**src/rtl/binary_centroid.sv**
```systemverilog
// binary_centroid: per-frame centroid, pixel count and bounding box of the
// binary mask stream. Coordinates are rebuilt from VGA_DE/VGA_VS. The sums
// and bbox for a frame are snapshotted on the VS rising edge. A restoring
// divider, one quotient bit per cycle, then produces floor(sum/count) for x
// and y. Results are held until the next RESULT_VALID pulse.
// Optional feature macro: BINARY_CENTROID_BBOX_EN enables the bounding-box
// trackers. When it is undefined, the BBOX_* outputs are tied to zero.
module binary_centroid #(
    parameter int H_BITS    = 11,
    parameter int V_BITS    = 10,
    parameter int MIN_COUNT = 16
) (
    input  logic                     CLK,
    input  logic                     RESET_N,
    input  logic                     VGA_VS,
    input  logic                     VGA_DE,
    input  logic                     BINARY_FLAG,
    output logic [H_BITS-1:0]        CENTROID_X,
    output logic [V_BITS-1:0]        CENTROID_Y,
    output logic [H_BITS+V_BITS-1:0] PIXEL_COUNT,
    output logic [H_BITS-1:0]        BBOX_X0,
    output logic [H_BITS-1:0]        BBOX_X1,
    output logic [V_BITS-1:0]        BBOX_Y0,
    output logic [V_BITS-1:0]        BBOX_Y1,
    output logic                     TARGET_FOUND,
    output logic                     RESULT_VALID
);

    localparam int CW  = H_BITS + V_BITS;            // pixel count width
    localparam int SWX = 2 * H_BITS + V_BITS;        // sum_x width
    localparam int SWY = H_BITS + 2 * V_BITS;        // sum_y width
    localparam int DW  = (SWX > SWY) ? SWX : SWY;    // divider shift register
    localparam int KW  = $clog2(DW + 1);             // divider step counter

    localparam logic [CW-1:0] MIN_CNT_C = CW'(MIN_COUNT);

    localparam logic [2:0] ST_WAIT_FRAME = 3'd0;
    localparam logic [2:0] ST_ACCUM      = 3'd1;
    localparam logic [2:0] ST_DIV_X      = 3'd2;
    localparam logic [2:0] ST_DIV_Y      = 3'd3;
    localparam logic [2:0] ST_PUBLISH    = 3'd4;

    // One restoring-division step: returns {quotient_bit, new_remainder}.
    // The remainder is always below the divisor, so it fits in CW bits.
    function automatic logic [CW:0] div_step(
        input logic [CW-1:0] rem,
        input logic          num_msb,
        input logic [CW-1:0] dvs
    );
        logic [CW:0]   trial;
        logic [CW-1:0] diff;
        trial = {rem, num_msb};
        diff  = trial[CW-1:0] - dvs;
        if (trial >= {1'b0, dvs}) begin
            div_step = {1'b1, diff};
        end else begin
            div_step = {1'b0, trial[CW-1:0]};
        end
    endfunction

    logic [2:0]        state;
    logic [KW-1:0]     div_cnt;

    logic              vs_p1;
    logic              vs_edge_p1;
    logic              de_p1;

    logic [H_BITS-1:0] x_cnt;
    logic [V_BITS-1:0] y_cnt;

    logic [CW-1:0]     acc_cnt;
    logic [SWX-1:0]    acc_sx;
    logic [SWY-1:0]    acc_sy;

    logic [CW-1:0]     snap_cnt;
    logic [SWY-1:0]    snap_sy;
    logic [DW-1:0]     div_num;
    logic [CW-1:0]     div_rem;
    logic [H_BITS-1:0] quo_x;

    logic [CW:0]       step_res;
    logic [DW-1:0]     next_num;

    logic              hit;
    logic              clr_acc;
    logic              take_snap;
    logic              snap_go;
    logic              div_last;
    logic              div_x_end;
    logic              pub_target;
    logic              pub_empty;

    assign hit        = VGA_DE && BINARY_FLAG;
    assign clr_acc    = vs_edge_p1;
    // A VS edge outside WAIT_FRAME always closes a frame, abandoning any division
    assign take_snap  = vs_edge_p1 && (state != ST_WAIT_FRAME);
    // The non-zero guard keeps the divider from ever seeing a zero divisor
    assign snap_go    = (acc_cnt >= MIN_CNT_C) && (acc_cnt != '0);
    assign div_last   = (div_cnt == '0);
    assign div_x_end  = (state == ST_DIV_X) && div_last && !take_snap;
    assign pub_target = (state == ST_DIV_Y) && div_last && !take_snap;
    assign pub_empty  = take_snap && !snap_go;

    assign step_res   = div_step(div_rem, div_num[DW-1], snap_cnt);
    assign next_num   = {div_num[DW-2:0], step_res[CW]};

    // Register sync strobes and detect the VS rising edge
    always_ff @(posedge CLK or negedge RESET_N) begin
        if (!RESET_N) begin
            vs_p1      <= 1'b0;
            vs_edge_p1 <= 1'b0;
            de_p1      <= 1'b0;
        end else begin
            vs_p1      <= VGA_VS;
            vs_edge_p1 <= VGA_VS && !vs_p1;
            de_p1      <= VGA_DE;
        end
    end

    // Pixel coordinates: x counts active pixels, y counts DE falling edges
    always_ff @(posedge CLK or negedge RESET_N) begin
        if (!RESET_N) begin
            x_cnt <= '0;
            y_cnt <= '0;
        end else begin
            if (VGA_DE) begin
                x_cnt <= x_cnt + H_BITS'(1);
            end else begin
                x_cnt <= '0;
            end
            if (clr_acc) begin
                y_cnt <= '0;
            end else if (de_p1 && !VGA_DE) begin
                y_cnt <= y_cnt + V_BITS'(1);
            end
        end
    end

    // Count and coordinate sums of set pixels for the frame in progress
    always_ff @(posedge CLK or negedge RESET_N) begin
        if (!RESET_N) begin
            acc_cnt <= '0;
            acc_sx  <= '0;
            acc_sy  <= '0;
        end else if (clr_acc) begin
            acc_cnt <= '0;
            acc_sx  <= '0;
            acc_sy  <= '0;
        end else if (hit) begin
            acc_cnt <= acc_cnt + CW'(1);
            acc_sx  <= acc_sx + SWX'(x_cnt);
            acc_sy  <= acc_sy + SWY'(y_cnt);
        end
    end

    // Frame FSM and divider step counter
    always_ff @(posedge CLK or negedge RESET_N) begin
        if (!RESET_N) begin
            state        <= ST_WAIT_FRAME;
            div_cnt      <= '0;
            RESULT_VALID <= 1'b0;
        end else begin
            RESULT_VALID <= pub_empty || pub_target;
            if (take_snap) begin
                state   <= snap_go ? ST_DIV_X : ST_PUBLISH;
                div_cnt <= KW'(SWX - 1);
            end else begin
                case (state)
                    ST_WAIT_FRAME: begin
                        if (vs_edge_p1) begin
                            state <= ST_ACCUM;
                        end
                    end
                    ST_DIV_X: begin
                        if (div_last) begin
                            state   <= ST_DIV_Y;
                            div_cnt <= KW'(SWY - 1);
                        end else begin
                            div_cnt <= div_cnt - KW'(1);
                        end
                    end
                    ST_DIV_Y: begin
                        if (div_last) begin
                            state <= ST_PUBLISH;
                        end else begin
                            div_cnt <= div_cnt - KW'(1);
                        end
                    end
                    ST_PUBLISH: state <= ST_ACCUM;
                    default:    state <= ST_ACCUM;
                endcase
            end
        end
    end

    // Snapshot and restoring divider datapath (dividend MSB-aligned in div_num)
    always_ff @(posedge CLK) begin
        if (take_snap) begin
            snap_cnt <= acc_cnt;
            snap_sy  <= acc_sy;
            div_num  <= DW'(acc_sx) << (DW - SWX);
            div_rem  <= '0;
        end else if (div_x_end) begin
            quo_x    <= next_num[H_BITS-1:0];
            div_num  <= DW'(snap_sy) << (DW - SWY);
            div_rem  <= '0;
        end else if (state == ST_DIV_X || state == ST_DIV_Y) begin
            div_num  <= next_num;
            div_rem  <= step_res[CW-1:0];
        end
    end

    // Published results, updated only on the RESULT_VALID cycle
    always_ff @(posedge CLK or negedge RESET_N) begin
        if (!RESET_N) begin
            CENTROID_X   <= '0;
            CENTROID_Y   <= '0;
            PIXEL_COUNT  <= '0;
            TARGET_FOUND <= 1'b0;
        end else if (pub_empty) begin
            CENTROID_X   <= '0;
            CENTROID_Y   <= '0;
            PIXEL_COUNT  <= acc_cnt;
            TARGET_FOUND <= 1'b0;
        end else if (pub_target) begin
            CENTROID_X   <= quo_x;
            CENTROID_Y   <= next_num[V_BITS-1:0];
            PIXEL_COUNT  <= snap_cnt;
            TARGET_FOUND <= 1'b1;
        end
    end

`ifdef BINARY_CENTROID_BBOX_EN
    logic [H_BITS-1:0] acc_x0;
    logic [H_BITS-1:0] acc_x1;
    logic [V_BITS-1:0] acc_y0;
    logic [V_BITS-1:0] acc_y1;
    logic [H_BITS-1:0] snap_x0;
    logic [H_BITS-1:0] snap_x1;
    logic [V_BITS-1:0] snap_y0;
    logic [V_BITS-1:0] snap_y1;

    // Min/max trackers; an empty frame leaves min all-ones and max zero
    always_ff @(posedge CLK or negedge RESET_N) begin
        if (!RESET_N) begin
            acc_x0 <= '1;
            acc_x1 <= '0;
            acc_y0 <= '1;
            acc_y1 <= '0;
        end else if (clr_acc) begin
            acc_x0 <= '1;
            acc_x1 <= '0;
            acc_y0 <= '1;
            acc_y1 <= '0;
        end else if (hit) begin
            if (x_cnt < acc_x0) acc_x0 <= x_cnt;
            if (x_cnt > acc_x1) acc_x1 <= x_cnt;
            if (y_cnt < acc_y0) acc_y0 <= y_cnt;
            if (y_cnt > acc_y1) acc_y1 <= y_cnt;
        end
    end

    // Hold the closed frame's bbox while the divider runs
    always_ff @(posedge CLK) begin
        if (take_snap) begin
            snap_x0 <= acc_x0;
            snap_x1 <= acc_x1;
            snap_y0 <= acc_y0;
            snap_y1 <= acc_y1;
        end
    end

    // Published bbox, zero for frames below the target threshold
    always_ff @(posedge CLK or negedge RESET_N) begin
        if (!RESET_N) begin
            BBOX_X0 <= '0;
            BBOX_X1 <= '0;
            BBOX_Y0 <= '0;
            BBOX_Y1 <= '0;
        end else if (pub_empty) begin
            BBOX_X0 <= '0;
            BBOX_X1 <= '0;
            BBOX_Y0 <= '0;
            BBOX_Y1 <= '0;
        end else if (pub_target) begin
            BBOX_X0 <= snap_x0;
            BBOX_X1 <= snap_x1;
            BBOX_Y0 <= snap_y0;
            BBOX_Y1 <= snap_y1;
        end
    end
`else
    assign BBOX_X0 = '0;
    assign BBOX_X1 = '0;
    assign BBOX_Y0 = '0;
    assign BBOX_Y1 = '0;
`endif

endmodule

```
**config.mk**
```make
export PLATFORM = ihp-sg13g2
export DESIGN_NAME = binary_centroid
export DESIGN_NICKNAME = d
export VERILOG_FILES = /design/src/rtl/binary_centroid.sv
export SDC_FILE = /design/constraint.sdc
export NUM_CORES = 1
export LEC_CHECK = 0
export BUFFER_PORTS_ARGS = -buffer_cell sg13g2_buf_2
export CAP_MARGIN = 30
export CORE_ASPECT_RATIO = 1.5
export CORE_MARGIN = 25
export CORE_UTILIZATION = 40
export CTS_CLUSTER_DIAMETER = 80
export CTS_CLUSTER_SIZE = 5
export DETAILED_ROUTE_END_ITERATION = 10
export PLACE_DENSITY = 0.62
export REMOVE_ABC_BUFFERS = 1
export SYNTH_ARGS = -nofsm -noshare
export SYNTH_HDL_FRONTEND = slang
export SYNTH_SLANG_ARGS = --single-unit
```
**constraint.sdc**
```tcl
create_clock -name CLK -period 2.6 [get_ports CLK]
set_clock_uncertainty 0.2 [all_clocks]
set_input_delay 0.52 -clock CLK [delete_from_list [all_inputs] [get_ports CLK]]
set_output_delay 0.52 -clock CLK [all_outputs]
set_load 0.02 [all_outputs]
```
**ihp-sg13g2_excerpts/config.mk**
```make
# Some lines of ihp-sg13g2/config.mk
# The design's config.mk overrides what is set with ?=.
export DONT_USE_CELLS += \
sg13g2_lgcp_1 \
sg13g2_sighold \
sg13g2_slgcp_1 \
sg13g2_dfrbp_2
export IO_PLACER_V ?= Metal2
export IO_PLACER_H ?= Metal3
export CORE_MARGIN ?= 17.5
export PLACE_DENSITY ?= 0.65
export MIN_ROUTING_LAYER    ?= Metal2
export MAX_ROUTING_LAYER    ?= Metal5
```
**ihp-sg13g2_excerpts/tech.lef**
```lef
# Some lines of ihp-sg13g2/lef/sg13g2_tech.lef
LAYER Metal1
  TYPE ROUTING ;
  DIRECTION HORIZONTAL ;
  PITCH 0.42 ;
  WIDTH 0.16 ;
END Metal1
LAYER Metal2
  TYPE ROUTING ;
  DIRECTION VERTICAL ;
  PITCH 0.48 ;
  WIDTH 0.20 ;
END Metal2
LAYER Metal3
  TYPE ROUTING ;
  DIRECTION HORIZONTAL ;
  PITCH 0.42 ;
  WIDTH 0.20 ;
END Metal3
LAYER Metal4
  TYPE ROUTING ;
  DIRECTION VERTICAL ;
  PITCH 0.48 ;
  WIDTH 0.20 ;
END Metal4
LAYER Metal5
  TYPE ROUTING ;
  DIRECTION HORIZONTAL ;
  PITCH 0.42 ;
  WIDTH 0.20 ;
END Metal5
# Some lines of ihp-sg13g2/lef/sg13g2_stdcell.lef
SITE CoreSite
  CLASS CORE ;
  SIZE 0.48 BY 3.78 ;
END CoreSite
```
**ihp-sg13g2_excerpts/setRC.tcl**
```tcl
# Some lines of ihp-sg13g2/setRC.tcl
# Resistance in kohm and capacitance in pF, per um of wire. Final timing uses extracted values instead.
set_layer_rc -layer Metal2 -resistance 2.53519E-03 -capacitance 1.69121E-04
set_layer_rc -layer Metal3 -resistance 1.54329E-03 -capacitance 1.82832E-04
set_layer_rc -layer Metal4 -resistance 6.31424E-04 -capacitance 1.66454E-04
set_layer_rc -layer Metal5 -resistance 6.84051E-04 -capacitance 8.57431E-05
set_wire_rc -signal -resistance 2.07259E-03 -capacitance 1.73072E-04
set_wire_rc -clock -resistance 2.48603E-03 -capacitance 1.44812E-04
```
**ihp-sg13g2_excerpts/cells.lib**
```liberty
/* An excerpt, not the whole library; the values are those that the flow read. It holds, for a
   selection of cell families, the type with the most instances after synthesis of run 1. Some cells
   of the worst setup path after synthesis of run 1 are included. Some of that path's arcs have
   their delay table, with only the index points near the path's slews and loads. Where several
   tables fit an arc's edges, the slowest sets its delay; tables that set no delay on this path are
   left out. Everything else is left out. */
/* ihp-sg13g2/lib/sg13g2_stdcell_typ_1p20V_25C.lib */
library (sg13g2_stdcell_typ_1p20V_25C) {
  delay_model : table_lookup;
  capacitive_load_unit (1,pf);
  leakage_power_unit : "1pW";
  time_unit : "1ns";
  voltage_unit : "1V";
  nom_temperature : 25;
  nom_voltage : 1.2;
  operating_conditions (sg13g2_stdcell_typ_1p20V_25C) {
    process : 1;
    temperature : 25;
    voltage : 1.2;
  }
  lu_table_template (TIMING_DELAY_7x7ds1) {
    variable_1 : input_net_transition;
    variable_2 : total_output_net_capacitance;
  }
  cell (sg13g2_and4_1) {
    area : 14.5152;
    pin (X) {
      direction : "output";
      function : "(A*B*C*D)";
      max_capacitance : 0.3;
      timing () {
        related_pin : "C";
        timing_sense : positive_unate;
        timing_type : combinational;
        cell_rise (TIMING_DELAY_7x7ds1) {
          index_1 ("0.0186, 0.0966");
          index_2 ("0.001, 0.0234");
          values ( \
            "0.135677, 0.218892", \
            "0.163985, 0.247489" \
          );
        }
      }
    }
    pin (A) {
      direction : "input";
      capacitance : 0.00236977;
      rise_capacitance : 0.0023564;
      fall_capacitance : 0.00238314;
    }
    pin (B) {
      direction : "input";
      capacitance : 0.00249579;
      rise_capacitance : 0.00253026;
      fall_capacitance : 0.00246131;
    }
    pin (C) {
      direction : "input";
      capacitance : 0.00249119;
      rise_capacitance : 0.00253497;
      fall_capacitance : 0.00244741;
    }
    pin (D) {
      direction : "input";
      capacitance : 0.00249915;
      rise_capacitance : 0.00255237;
      fall_capacitance : 0.00244592;
    }
  }
  cell (sg13g2_buf_2) {
    area : 9.072;
    pin (X) {
      direction : "output";
      function : "A";
      max_capacitance : 0.6;
      timing () {
        related_pin : "A";
        timing_sense : positive_unate;
        timing_type : combinational;
        cell_rise (TIMING_DELAY_7x7ds1) {
          index_1 ("0.0186, 0.0966");
          index_2 ("0.001, 0.0468, 0.078");
          values ( \
            "0.0560683, 0.126202, 0.169967", \
            "0.0935084, 0.164723, 0.20844" \
          );
        }
      }
    }
    pin (A) {
      direction : "input";
      capacitance : 0.00261926;
      rise_capacitance : 0.002663;
      fall_capacitance : 0.00257552;
    }
  }
  cell (sg13g2_dfrbpq_1) {
    area : 48.9888;
    cell_leakage_power : 510.516;
    pin (Q) {
      direction : "output";
      function : "IQ";
      max_capacitance : 0.3;
    }
    pin (CLK) {
      direction : "input";
      capacitance : 0.00276968;
      rise_capacitance : 0.00296935;
      fall_capacitance : 0.00253673;
    }
    pin (D) {
      direction : "input";
      capacitance : 0.00141962;
      rise_capacitance : 0.00140953;
      fall_capacitance : 0.00142972;
    }
    pin (RESET_B) {
      direction : "input";
      capacitance : 0.00508666;
      rise_capacitance : 0.00509659;
      fall_capacitance : 0.00507838;
    }
    ff (IQ,IQN) {
      clear : "RESET_B'";
      clocked_on : "CLK";
      next_state : "D";
    }
  }
  cell (sg13g2_nand2_1) {
    area : 7.2576;
    cell_leakage_power : 81.2456;
    pin (Y) {
      direction : "output";
      function : "!(A*B)";
      max_capacitance : 0.3;
    }
    pin (A) {
      direction : "input";
      capacitance : 0.00288593;
      rise_capacitance : 0.00292764;
      fall_capacitance : 0.00284422;
    }
    pin (B) {
      direction : "input";
      capacitance : 0.00297812;
      rise_capacitance : 0.00309603;
      fall_capacitance : 0.0028602;
    }
  }
  cell (sg13g2_nand3_1) {
    area : 9.072;
    pin (Y) {
      direction : "output";
      function : "!(A*B*C)";
      max_capacitance : 0.3;
      timing () {
        related_pin : "C";
        timing_sense : negative_unate;
        timing_type : combinational;
        cell_fall (TIMING_DELAY_7x7ds1) {
          index_1 ("0.0186, 0.0966, 0.174");
          index_2 ("0.001, 0.0234");
          values ( \
            "0.0571511, 0.192513", \
            "0.0828929, 0.223763", \
            "0.099889, 0.250183" \
          );
        }
      }
    }
    pin (A) {
      direction : "input";
      capacitance : 0.00287977;
      rise_capacitance : 0.00291574;
      fall_capacitance : 0.0028438;
    }
    pin (B) {
      direction : "input";
      capacitance : 0.00300949;
      rise_capacitance : 0.00311491;
      fall_capacitance : 0.00290407;
    }
    pin (C) {
      direction : "input";
      capacitance : 0.00297917;
      rise_capacitance : 0.00310025;
      fall_capacitance : 0.00285809;
    }
  }
  cell (sg13g2_nor2_1) {
    area : 7.2576;
    pin (Y) {
      direction : "output";
      function : "!(A+B)";
      max_capacitance : 0.3;
      timing () {
        related_pin : "B";
        timing_sense : negative_unate;
        timing_type : combinational;
        cell_fall (TIMING_DELAY_7x7ds1) {
          index_1 ("0.0186, 0.0966");
          index_2 ("0.001, 0.0234");
          values ( \
            "0.0219387, 0.0737406", \
            "0.0431965, 0.119781" \
          );
        }
      }
    }
    pin (A) {
      direction : "input";
      capacitance : 0.00304068;
      rise_capacitance : 0.00301218;
      fall_capacitance : 0.00306918;
    }
    pin (B) {
      direction : "input";
      capacitance : 0.00291906;
      rise_capacitance : 0.00299277;
      fall_capacitance : 0.00284534;
    }
  }
  cell (sg13g2_nor4_2) {
    area : 21.7728;
    pin (Y) {
      direction : "output";
      function : "!(A+B+C+D)";
      max_capacitance : 0.6;
      timing () {
        related_pin : "D";
        timing_sense : negative_unate;
        timing_type : combinational;
        cell_rise (TIMING_DELAY_7x7ds1) {
          index_1 ("0.0186, 0.0966");
          index_2 ("0.001, 0.0468, 0.078");
          values ( \
            "0.0622659, 0.339914, 0.524625", \
            "0.0865372, 0.365531, 0.550956" \
          );
        }
      }
    }
    pin (A) {
      direction : "input";
      capacitance : 0.00575888;
      rise_capacitance : 0.00569235;
      fall_capacitance : 0.0058254;
    }
    pin (B) {
      direction : "input";
      capacitance : 0.00571716;
      rise_capacitance : 0.00569981;
      fall_capacitance : 0.0057345;
    }
    pin (C) {
      direction : "input";
      capacitance : 0.00567206;
      rise_capacitance : 0.00570015;
      fall_capacitance : 0.00564397;
    }
    pin (D) {
      direction : "input";
      capacitance : 0.00553397;
      rise_capacitance : 0.00571868;
      fall_capacitance : 0.00534926;
    }
  }
  cell (sg13g2_o21ai_1) {
    area : 9.072;
    cell_leakage_power : 126.64;
    pin (Y) {
      direction : "output";
      function : "!((A1+A2)*B1)";
      max_capacitance : 0.3;
    }
    pin (A1) {
      direction : "input";
      capacitance : 0.00337155;
      rise_capacitance : 0.00346418;
      fall_capacitance : 0.00327892;
    }
    pin (A2) {
      direction : "input";
      capacitance : 0.0033406;
      rise_capacitance : 0.00352754;
      fall_capacitance : 0.00315366;
    }
    pin (B1) {
      direction : "input";
      capacitance : 0.00320963;
      rise_capacitance : 0.00329962;
      fall_capacitance : 0.00311964;
    }
  }
  cell (sg13g2_xnor2_1) {
    area : 14.5152;
    pin (Y) {
      direction : "output";
      function : "!(A^B)";
      max_capacitance : 0.3;
      timing () {
        related_pin : "B";
        timing_sense : positive_unate;
        timing_type : combinational;
        when : "A";
        cell_rise (TIMING_DELAY_7x7ds1) {
          index_1 ("0.0186, 0.0966, 0.174");
          index_2 ("0.001, 0.0234");
          values ( \
            "0.0680719, 0.134896", \
            "0.100331, 0.168662", \
            "0.121679, 0.190904" \
          );
        }
      }
    }
    pin (A) {
      direction : "input";
      capacitance : 0.00562179;
      rise_capacitance : 0.00565498;
      fall_capacitance : 0.0055886;
    }
    pin (B) {
      direction : "input";
      capacitance : 0.00508831;
      rise_capacitance : 0.00510961;
      fall_capacitance : 0.00506701;
    }
  }
}
```
### Use of the excerpt's cells after synthesis of run 1

Instances and area:

| cell | number | area (sq um) |
|---|---|---|
| dfrbpq_1 | 277 | 13569.9 |
| o21ai_1 | 206 | 1868.8 |
| nand2_1 | 206 | 1495.1 |
| nor2_1 | 143 | 1037.8 |
| xnor2_1 | 94 | 1364.4 |
| nand3_1 | 40 | 362.9 |
| buf_2 | 20 | 181.4 |
| nor4_2 | 5 | 108.9 |
| and4_1 | 5 | 72.6 |
| other types (31) | 709 | 7349.7 |
| total | 1705 | 27411.5 |

### Worst setup path after synthesis of run 1, arc by arc

No wires, ideal clock.

| launch | value |
|---|---|
| kind | input -> register |
| arrival at the input port | 0.5200 ns |

Arcs:

| cell | timing arc | edge in and out | input transition (ns) | load capacitance (pF) | cell delay (ns) |
|---|---|---|---|---|---|
| buf_8 | A to X | rise to rise | 0.0000 | 0.0156 | 0.0525 |
| and4_1 | C to X | rise to rise | 0.0205 | 0.0027 | 0.1426 |
| buf_2 | A to X | rise to rise | 0.0381 | 0.0139 | 0.0852 |
| nand4_1 | C to Y | rise to fall | 0.0407 | 0.0036 | 0.1068 |
| buf_4 | A to X | fall to fall | 0.0857 | 0.0186 | 0.1070 |
| nor4_2 | D to Y | fall to rise | 0.0313 | 0.0108 | 0.1258 |
| nand4_1 | D to Y | rise to fall | 0.1551 | 0.0133 | 0.2242 |
| nor3_2 | C to Y | fall to rise | 0.1837 | 0.0108 | 0.1345 |
| and4_1 | D to X | rise to rise | 0.1252 | 0.0113 | 0.2137 |
| nand3_1 | C to Y | rise to fall | 0.0709 | 0.0105 | 0.1335 |
| nor2_2 | B to Y | fall to rise | 0.1166 | 0.0051 | 0.0701 |
| xnor2_1 | B to Y | rise to rise | 0.0566 | 0.0030 | 0.0898 |
| nor2_1 | B to Y | rise to fall | 0.0612 | 0.0014 | 0.0348 |

| at the end point | value |
|---|---|
| arrival time | 2.0404 ns |
| required time | 2.2763 ns |
| setup slack | 0.2359 ns |

==> flow_metrics.py, run 1 <==
metrics = {
    "floorplan": {
        "die_h_um": 370.6,
        "die_w_um": 263.7,
        "core_area_sq_mm": 0.06767,
        "start_util_pct": 40.51,
        "dieArea_sq_mm": 0.09775,
        "fp-row-count": 84,
        "nWellTaps": 0,
        "io_pins": 91,
    },
    "finish": {
        "finalNetCount": 1957,
        "stdcell_area_sq_mm": 0.03152,
        "drive_gt1_share_pct": 7.432,
        "areaGrowthSynthToFinish_pct": 14.98,
        "diodes": 0,
        "fin_cells": 1951,
    },
    "status": {
        "status": "finished clean",
    },
    "drt": {
        "drc_errors": 0,
        "via_per_inst": 6.035,
        "first_pass_iters": 5,
        "wirelength_um": 50170,
        "vias": 11775,
        "drt-wirelength-per-cell_um": 25.72,
        "antenna_left": 0,
        "drt_iter0_drc": 669,
    },
    "placed_design": {
        "dpl.cell_count": 1884,
        "gp_congestion": 0.5143,
        "dpl_cell_area_sq_mm": 0.02854,
        "dp_slack_ns": 0.1560,
        "hpwl_um": 38690,
        "portBuffers": 48,
    },
    "setup_path": {
        "r2r-end": "div_rem[17]",
        "cp-end-kind": "flip-flop",
        "reg2regPathDepth": 12,
        "start_kind": "flip-flop",
        "cp_max_fo": 8,
        "r2r_start": "div_rem[6]",
        "startpoint": "div_rem[6]",
        "worst-r2r-setup-slack_ns": 0.17,
        "worstPathRequired_ns": 2.55,
        "critical_path_arrival_ns": 2.38,
        "critPathKind": "flip-flop to flip-flop",
    },
    "clock_tree": {
        "clock_path_buffers": 3,
        "clock-root-buffer": "buf_16",
        "cts_sinks": 277,
        "cts_resized": 0,
        "cts_hold_buf": 0,
        "htree_levels": 3,
        "cts_tree": "built",
        "cts_buffers": 65,
        "clock_latency_ns": 0.28,
        "clkTransAtPathRegs_ns": 0.02,
    },
    "logic_synthesis": {
        "syn_avg_cell_area_sq_um": 16.08,
        "ys.warnings.count": 1,
        "ys_types": 40,
        "synth_top_area_share_pct": 49.50,
        "yosysTopAreaCell": "dfrbpq_1",
        "yosysSeqAreaShare_pct": 49.50,
        "synth_area_sq_mm": 0.02741,
        "netlist_instances": 1705,
        "synth_area_leaders": "dfrbpq_1 (50%), o21ai_1 (6.8%), nand2_1 (5.5%), xnor2_1 (5.0%), nor2_1 (3.8%)",
        "yosys_most_used_dff": "dfrbpq_1",
        "ys_seq_elements": 277,
    },
    "pwr": {
        "power_density_mw_per_mm2": 451.1,
        "ir_drop_v": 0.01733,
        "leakagePower_uw": 2.442,
    },
    "sta": {
        "max-slew-margin-rel_pct": 82.69,
        "drv_fanout": 0,
        "rsz0062_at_grt": "false",
        "final.period_utilization_pct": 93.35,
        "setup_tns_ns": 0,
        "hold_violations": 0,
        "max_freq_mhz": 412.0,
        "period_needed_ns": 2.427,
        "worst_slew_pin_slew_ns": 0.4340,
        "setup_violations": 0,
        "fin_ws_ns": 0.1729,
        "maxSlewViolCount": 0,
    },
    "grt": {
        "grt_overflow_total": 0,
        "antenna_found_initial": 0,
        "grt_max_degree": 9,
        "grt_usage_pct": 6.766,
        "grt_pass1_wl_um": 78930,
        "grt_pass1_vias": 11616,
    },
    "hold_path": {
        "hold_start": "vs_p1",
        "worstHoldPathCells": 1,
        "worstHoldEndpoint": "clr_acc",
        "hp-class": "flip-flop to flip-flop",
    },
    "job": {
        "max_cap_violations": 0,
    },
}
## sequential cells by signal, summed over array words and instances, names as in the netlist, 21 cells and up
register,cells
PIXEL_COUNT,21
acc_sx,32
div_num,32
snap_cnt,21
snap_sy,31
acc_cnt,21
acc_sy,31
div_rem,21
## final cells by class
class                      count  area (sq um)
fill                        3931         36150
sequential                   277         13570
multi-input combinational   1173         11750
clock buffer                  66          2972
timing repair buffer         206          1662
tie                          158          1147
inverter                      71         413.7
## cells by family (layout without fill, tap and decap cells)
family	after synthesis	count (layout)	synth area share, %
AND/OR/NAND/NOR	624	624	19.57
AO/OA/AOI/OAI	375	375	13.51
multiplexers	44	44	2.912
buffers and inverters	253	343	7.566
XOR/XNOR	130	130	6.884
flip-flops	277	277	49.50
other	2	158	0.05295
## metal layers
metal	wire, um	track usage (%)
Metal5	0	0
Metal4	1620	0.1404
Metal3	19290	9.310
Metal2	29270	18.57
## power by group
part / internal (uW) / switching, uW
logic: 915 / 1280
clock network: 3650 / 1500
registers: 6540 / 334
## synthesized netlist by cell type (4+ instances only)
master / count
dfrbpq_1: 277
nand2_1: 206
o21ai_1: 206
nor2_1: 143
buf_1: 137
xnor2_1: 94
a21oi_1: 93
inv_1: 68
nor2b_1: 52
mux2_1: 44
nand3_1: 40
a21o_1: 38
xor2_1: 36
nor3_1: 30
and2_1: 29
nand2b_1: 24
nand4_1: 23
a221oi_1: 22
buf_2: 20
buf_4: 14
a22oi_1: 12
or2_1: 12
and3_1: 11
or3_1: 11
buf_8: 10
nand3b_1: 10
or4_1: 10
nor4_1: 8
and4_1: 5
nor4_2: 5
a21oi_2: 4
## cell usage in the layout (no fill, tap or decap), types with 8 or more instances in the layout
| master | count |
|---|---|
| a21o_1 | 38 |
| or2_1 | 12 |
| mux2_1 | 44 |
| xnor2_1 | 94 |
| tielo | 42 |
| xor2_1 | 36 |
| inv_1 | 68 |
| a21oi_1 | 93 |
| a22oi_1 | 12 |
| buf_1 | 144 |
| nand2b_1 | 24 |
| nor4_1 | 8 |
| buf_16 | 65 |
| nor2_1 | 143 |
| nand3_1 | 40 |
| or3_1 | 11 |
| nand2_1 | 206 |
| a221oi_1 | 22 |
| nand3b_1 | 10 |
| o21ai_1 | 206 |
| or4_1 | 10 |
| nand4_1 | 23 |
| dfrbpq_1 | 277 |
| nor2b_1 | 52 |
| and2_1 | 29 |
| buf_2 | 57 |
| nor3_1 | 30 |
| and3_1 | 11 |
| tiehi | 116 |
## timing repair
item,4_1_cts,5_1_grt
endpoints found under the setup margin,0,7
hold endpoints to repair,0,0
setup buffers,0,1
## how the worst max path moves through the flow
stage          slack [ns]  cells past startpoint     endpoint
5_1_grt              0.01                     11   acc_sy[30]
6_report             0.17                     12  div_rem[17]
3_5_place_dp         0.16                     12  div_rem[13]
2_1_floorplan       -1.19                      6   div_cnt[2]
4_1_cts              0.12                     12  div_rem[17]
3_3_place_gp         0.18                     11  acc_cnt[20]
## through the flow
stage | util (%) | power, uW | hold slack [ns]
2_1_floorplan | - | 8387 | 0.01436
3_3_place_gp | 42.17 | 9047 | 0.01925
3_5_place_dp | 42.17 | 9106 | 0.02087
4_1_cts | 46.57 | 14280 | 0.02673
5_1_grt | 46.58 | 14770 | 0.03903
6_report | 46.58 | 14220 | 0.02417
## critical path, cell delays in order, from the launching register on
cell	delay [ns]
dfrbpq_1	0.31
inv_8	0.06
a221oi_1	0.22
and4_1	0.23
a21oi_2	0.11
a221oi_1	0.21
a221oi_1	0.15
nor4_2	0.22
buf_8	0.14
buf_2	0.14
o21ai_1	0.09
xor2_1	0.11
o21ai_1	0.09
(Power assumes the default switching activity.)
==> inputs of run 2 (changes only) <==
--- a/config.mk
+++ b/config.mk
@@ -13,8 +13,9 @@
 export CTS_CLUSTER_DIAMETER = 80
 export CTS_CLUSTER_SIZE = 5
 export DETAILED_ROUTE_END_ITERATION = 10
+export HOLD_SLACK_MARGIN = 0.05
 export PLACE_DENSITY = 0.62
-export REMOVE_ABC_BUFFERS = 1
+export SKIP_LAST_GASP = 1
 export SYNTH_ARGS = -nofsm -noshare
 export SYNTH_HDL_FRONTEND = slang
 export SYNTH_SLANG_ARGS = --single-unit
==> run 2 against run 1 <==
Clock power about the same; sequential share of layout area increased by 0.057 points; critical path depth unchanged; total power increased by 0.25%; critical endpoint is now div_rem[6]; highest routed layer is now Metal5.
==> flow_metrics.py, run 2 (synthesized netlist as in run 1, its figures left out) <==
metrics = {
    "grt": {
        "grt_max_degree": 9,
        "grt_usage_pct": 6.977,
        "antenna_found_initial": 0,
        "grt_pass1_vias": 11568,
        "grt_pass1_wl_um": 80220,
        "grt_overflow_total": 0,
    },
    "drt": {
        "drt_iter0_drc": 662,
        "drt-wirelength-per-cell_um": 26.69,
        "drc_errors": 0,
        "antenna_left": 0,
        "metal4_wirelength_um": 1520,
        "route.metal3.wl_um": 20220,
        "first_pass_iters": 4,
        "via_per_inst": 6.001,
        "maxUsedRoutingLayer": "Metal5",
        "wirelength_um": 51900,
        "wl_metal2_um": 30160,
        "vias": 11672,
    },
    "sta": {
        "setup_tns_ns": 0,
        "max_freq_mhz": 415.5,
        "worst_slew_pin_slew_ns": 0.5842,
        "max-slew-margin-rel_pct": 76.70,
        "setup_violations": 0,
        "rsz0062_at_grt": "false",
        "maxSlewViolCount": 0,
        "hold_violations": 0,
        "final.period_utilization_pct": 92.56,
        "period_needed_ns": 2.407,
        "drv_fanout": 0,
    },
    "clock_tree": {
        "clock_latency_ns": 0.28,
        "clock-root-buffer": "buf_16",
        "htree_levels": 3,
        "cts_buffers": 65,
        "cts_tree": "built",
        "clkTransAtPathRegs_ns": 0.02,
        "cts_sinks": 277,
        "clock_path_buffers": 3,
        "cts_resized": 0,
    },
    "status": {
        "status": "finished clean",
    },
    "setup_path": {
        "reg2regPathDepth": 12,
        "critPathKind": "flip-flop to flip-flop",
        "worstPathRequired_ns": 2.54,
        "cp-end-kind": "flip-flop",
        "start_kind": "flip-flop",
        "r2r-end": "div_rem[6]",
        "critical_path_arrival_ns": 2.35,
        "cp_max_fo": 8,
        "r2r_start": "div_rem[6]",
        "worst-r2r-setup-slack_ns": 0.19,
    },
    "finish": {
        "final_cell_mix": "dfrbpq_1 (277), nand2_1 (206), o21ai_1 (206)",
        "finalNetCount": 1951,
        "diodes": 0,
        "stdcell_area_sq_mm": 0.03148,
        "top_regs": "acc_sx (32), div_num (32)",
        "fillCellCount": 3937,
        "drive_gt1_share_pct": 7.609,
        "layout_commonest_cell": "dfrbpq_1",
        "areaGrowthSynthToFinish_pct": 14.83,
    },
    "placed_design": {
        "portBuffers": 48,
        "gp_congestion": 0.5027,
        "hpwl_um": 40350,
        "dpl_cell_area_sq_mm": 0.02849,
    },
    "hold_path": {
        "hold_start": "div_cnt[5]",
        "hp-class": "flip-flop to flip-flop",
        "worstHoldPathCells": 2,
        "worstHoldEndpoint": "div_cnt[5]",
    },
    "pwr": {
        "ir_drop_v": 0.01182,
        "leakagePower_uw": 2.443,
        "power_uw": 14250,
        "power_density_mw_per_mm2": 452.8,
    },
    "floorplan": {
        "core_area_sq_mm": 0.06767,
        "nWellTaps": 0,
        "die_w_um": 263.7,
        "start_util_pct": 40.51,
        "dieArea_sq_mm": 0.09775,
        "io_pins": 91,
        "die_h_um": 370.6,
        "fp-row-count": 84,
    },
    "job": {
        "max_cap_violations": 0,
    },
}
## run 2: cell types whose count changed in the layout (fill, tap and decap cells not counted)
| cell | delta |
|---|---|
| buf_8 | -2 |
| buf_4 | +3 |
| dlygate4sd3_1 | +1 |
| buf_2 | +2 |
| buf_1 | -10 |
## run 2: timing repair
item / in CTS / in global routing
endpoints found under the hold margin: 1 / 0
setup buffers: 0 / 0
hold buffers: 1 / 0
## run 2: cell type report
cell class                 instances  area [sq um]  area share [%]
tie                              158          1147           3.643
multi-input combinational       1173         11750           37.34
sequential                       277         13570           43.11
inverter                          71         413.7           1.314
clock buffer                      66          2972           9.442
timing repair buffer             200          1620           5.148
## run 2: how the worst max path moves through the flow
stage                     slack [ns]   startpoint           to
after global routing            0.07   div_rem[2]   div_rem[6]
after floorplan                 0.24       VGA_DE  acc_cnt[20]
after CTS                       0.20   div_rem[6]   div_rem[6]
after global placement          0.15  BINARY_FLAG  acc_cnt[20]
final                           0.19   div_rem[6]   div_rem[6]
after detailed placement        0.15  BINARY_FLAG  acc_cnt[20]
## run 2: stage by stage
step / utilization [%] / hold slack (ns) / instances / setup WS [ns]
3_3_place_gp: 42.10 / 0.02201 / 1878 / 0.1537
4_1_cts: 46.51 / 0.06958 / 1945 / 0.1966
2_1_floorplan: - / 0.01436 / 1861 / 0.2359
5_1_grt: 46.51 / 0.07954 / 1945 / 0.06613
6_report: 46.51 / 0.07051 / 1945 / 0.1934
3_5_place_dp: 42.10 / 0.02233 / 1878 / 0.1493
## run 2: metal layers
metal / GRT usage [%] / up-vias
Metal5: 0 / -
Metal4: 0.2983 / 3
Metal3: 9.712 / 208
Metal2: 18.85 / 5230
Metal1: - / 6231
## run 2: where the power goes
part	switching (uW)	internal [uW]	total, uW
registers	342	6540	6880
clock network	1510	3650	5160
logic	1310	910	2220
total	3160	11100	14300
## run 2: worst max-delay path, cell delays in order, from the launching register on
cell      delay, ns
dfrbpq_1       0.30
inv_8          0.06
a221oi_1       0.16
and4_1         0.21
a21oi_2        0.12
a221oi_1       0.25
a221oi_1       0.15
nor4_2         0.17
buf_2          0.16
buf_2          0.17
o21ai_1        0.11
xor2_1         0.12
o21ai_1        0.09
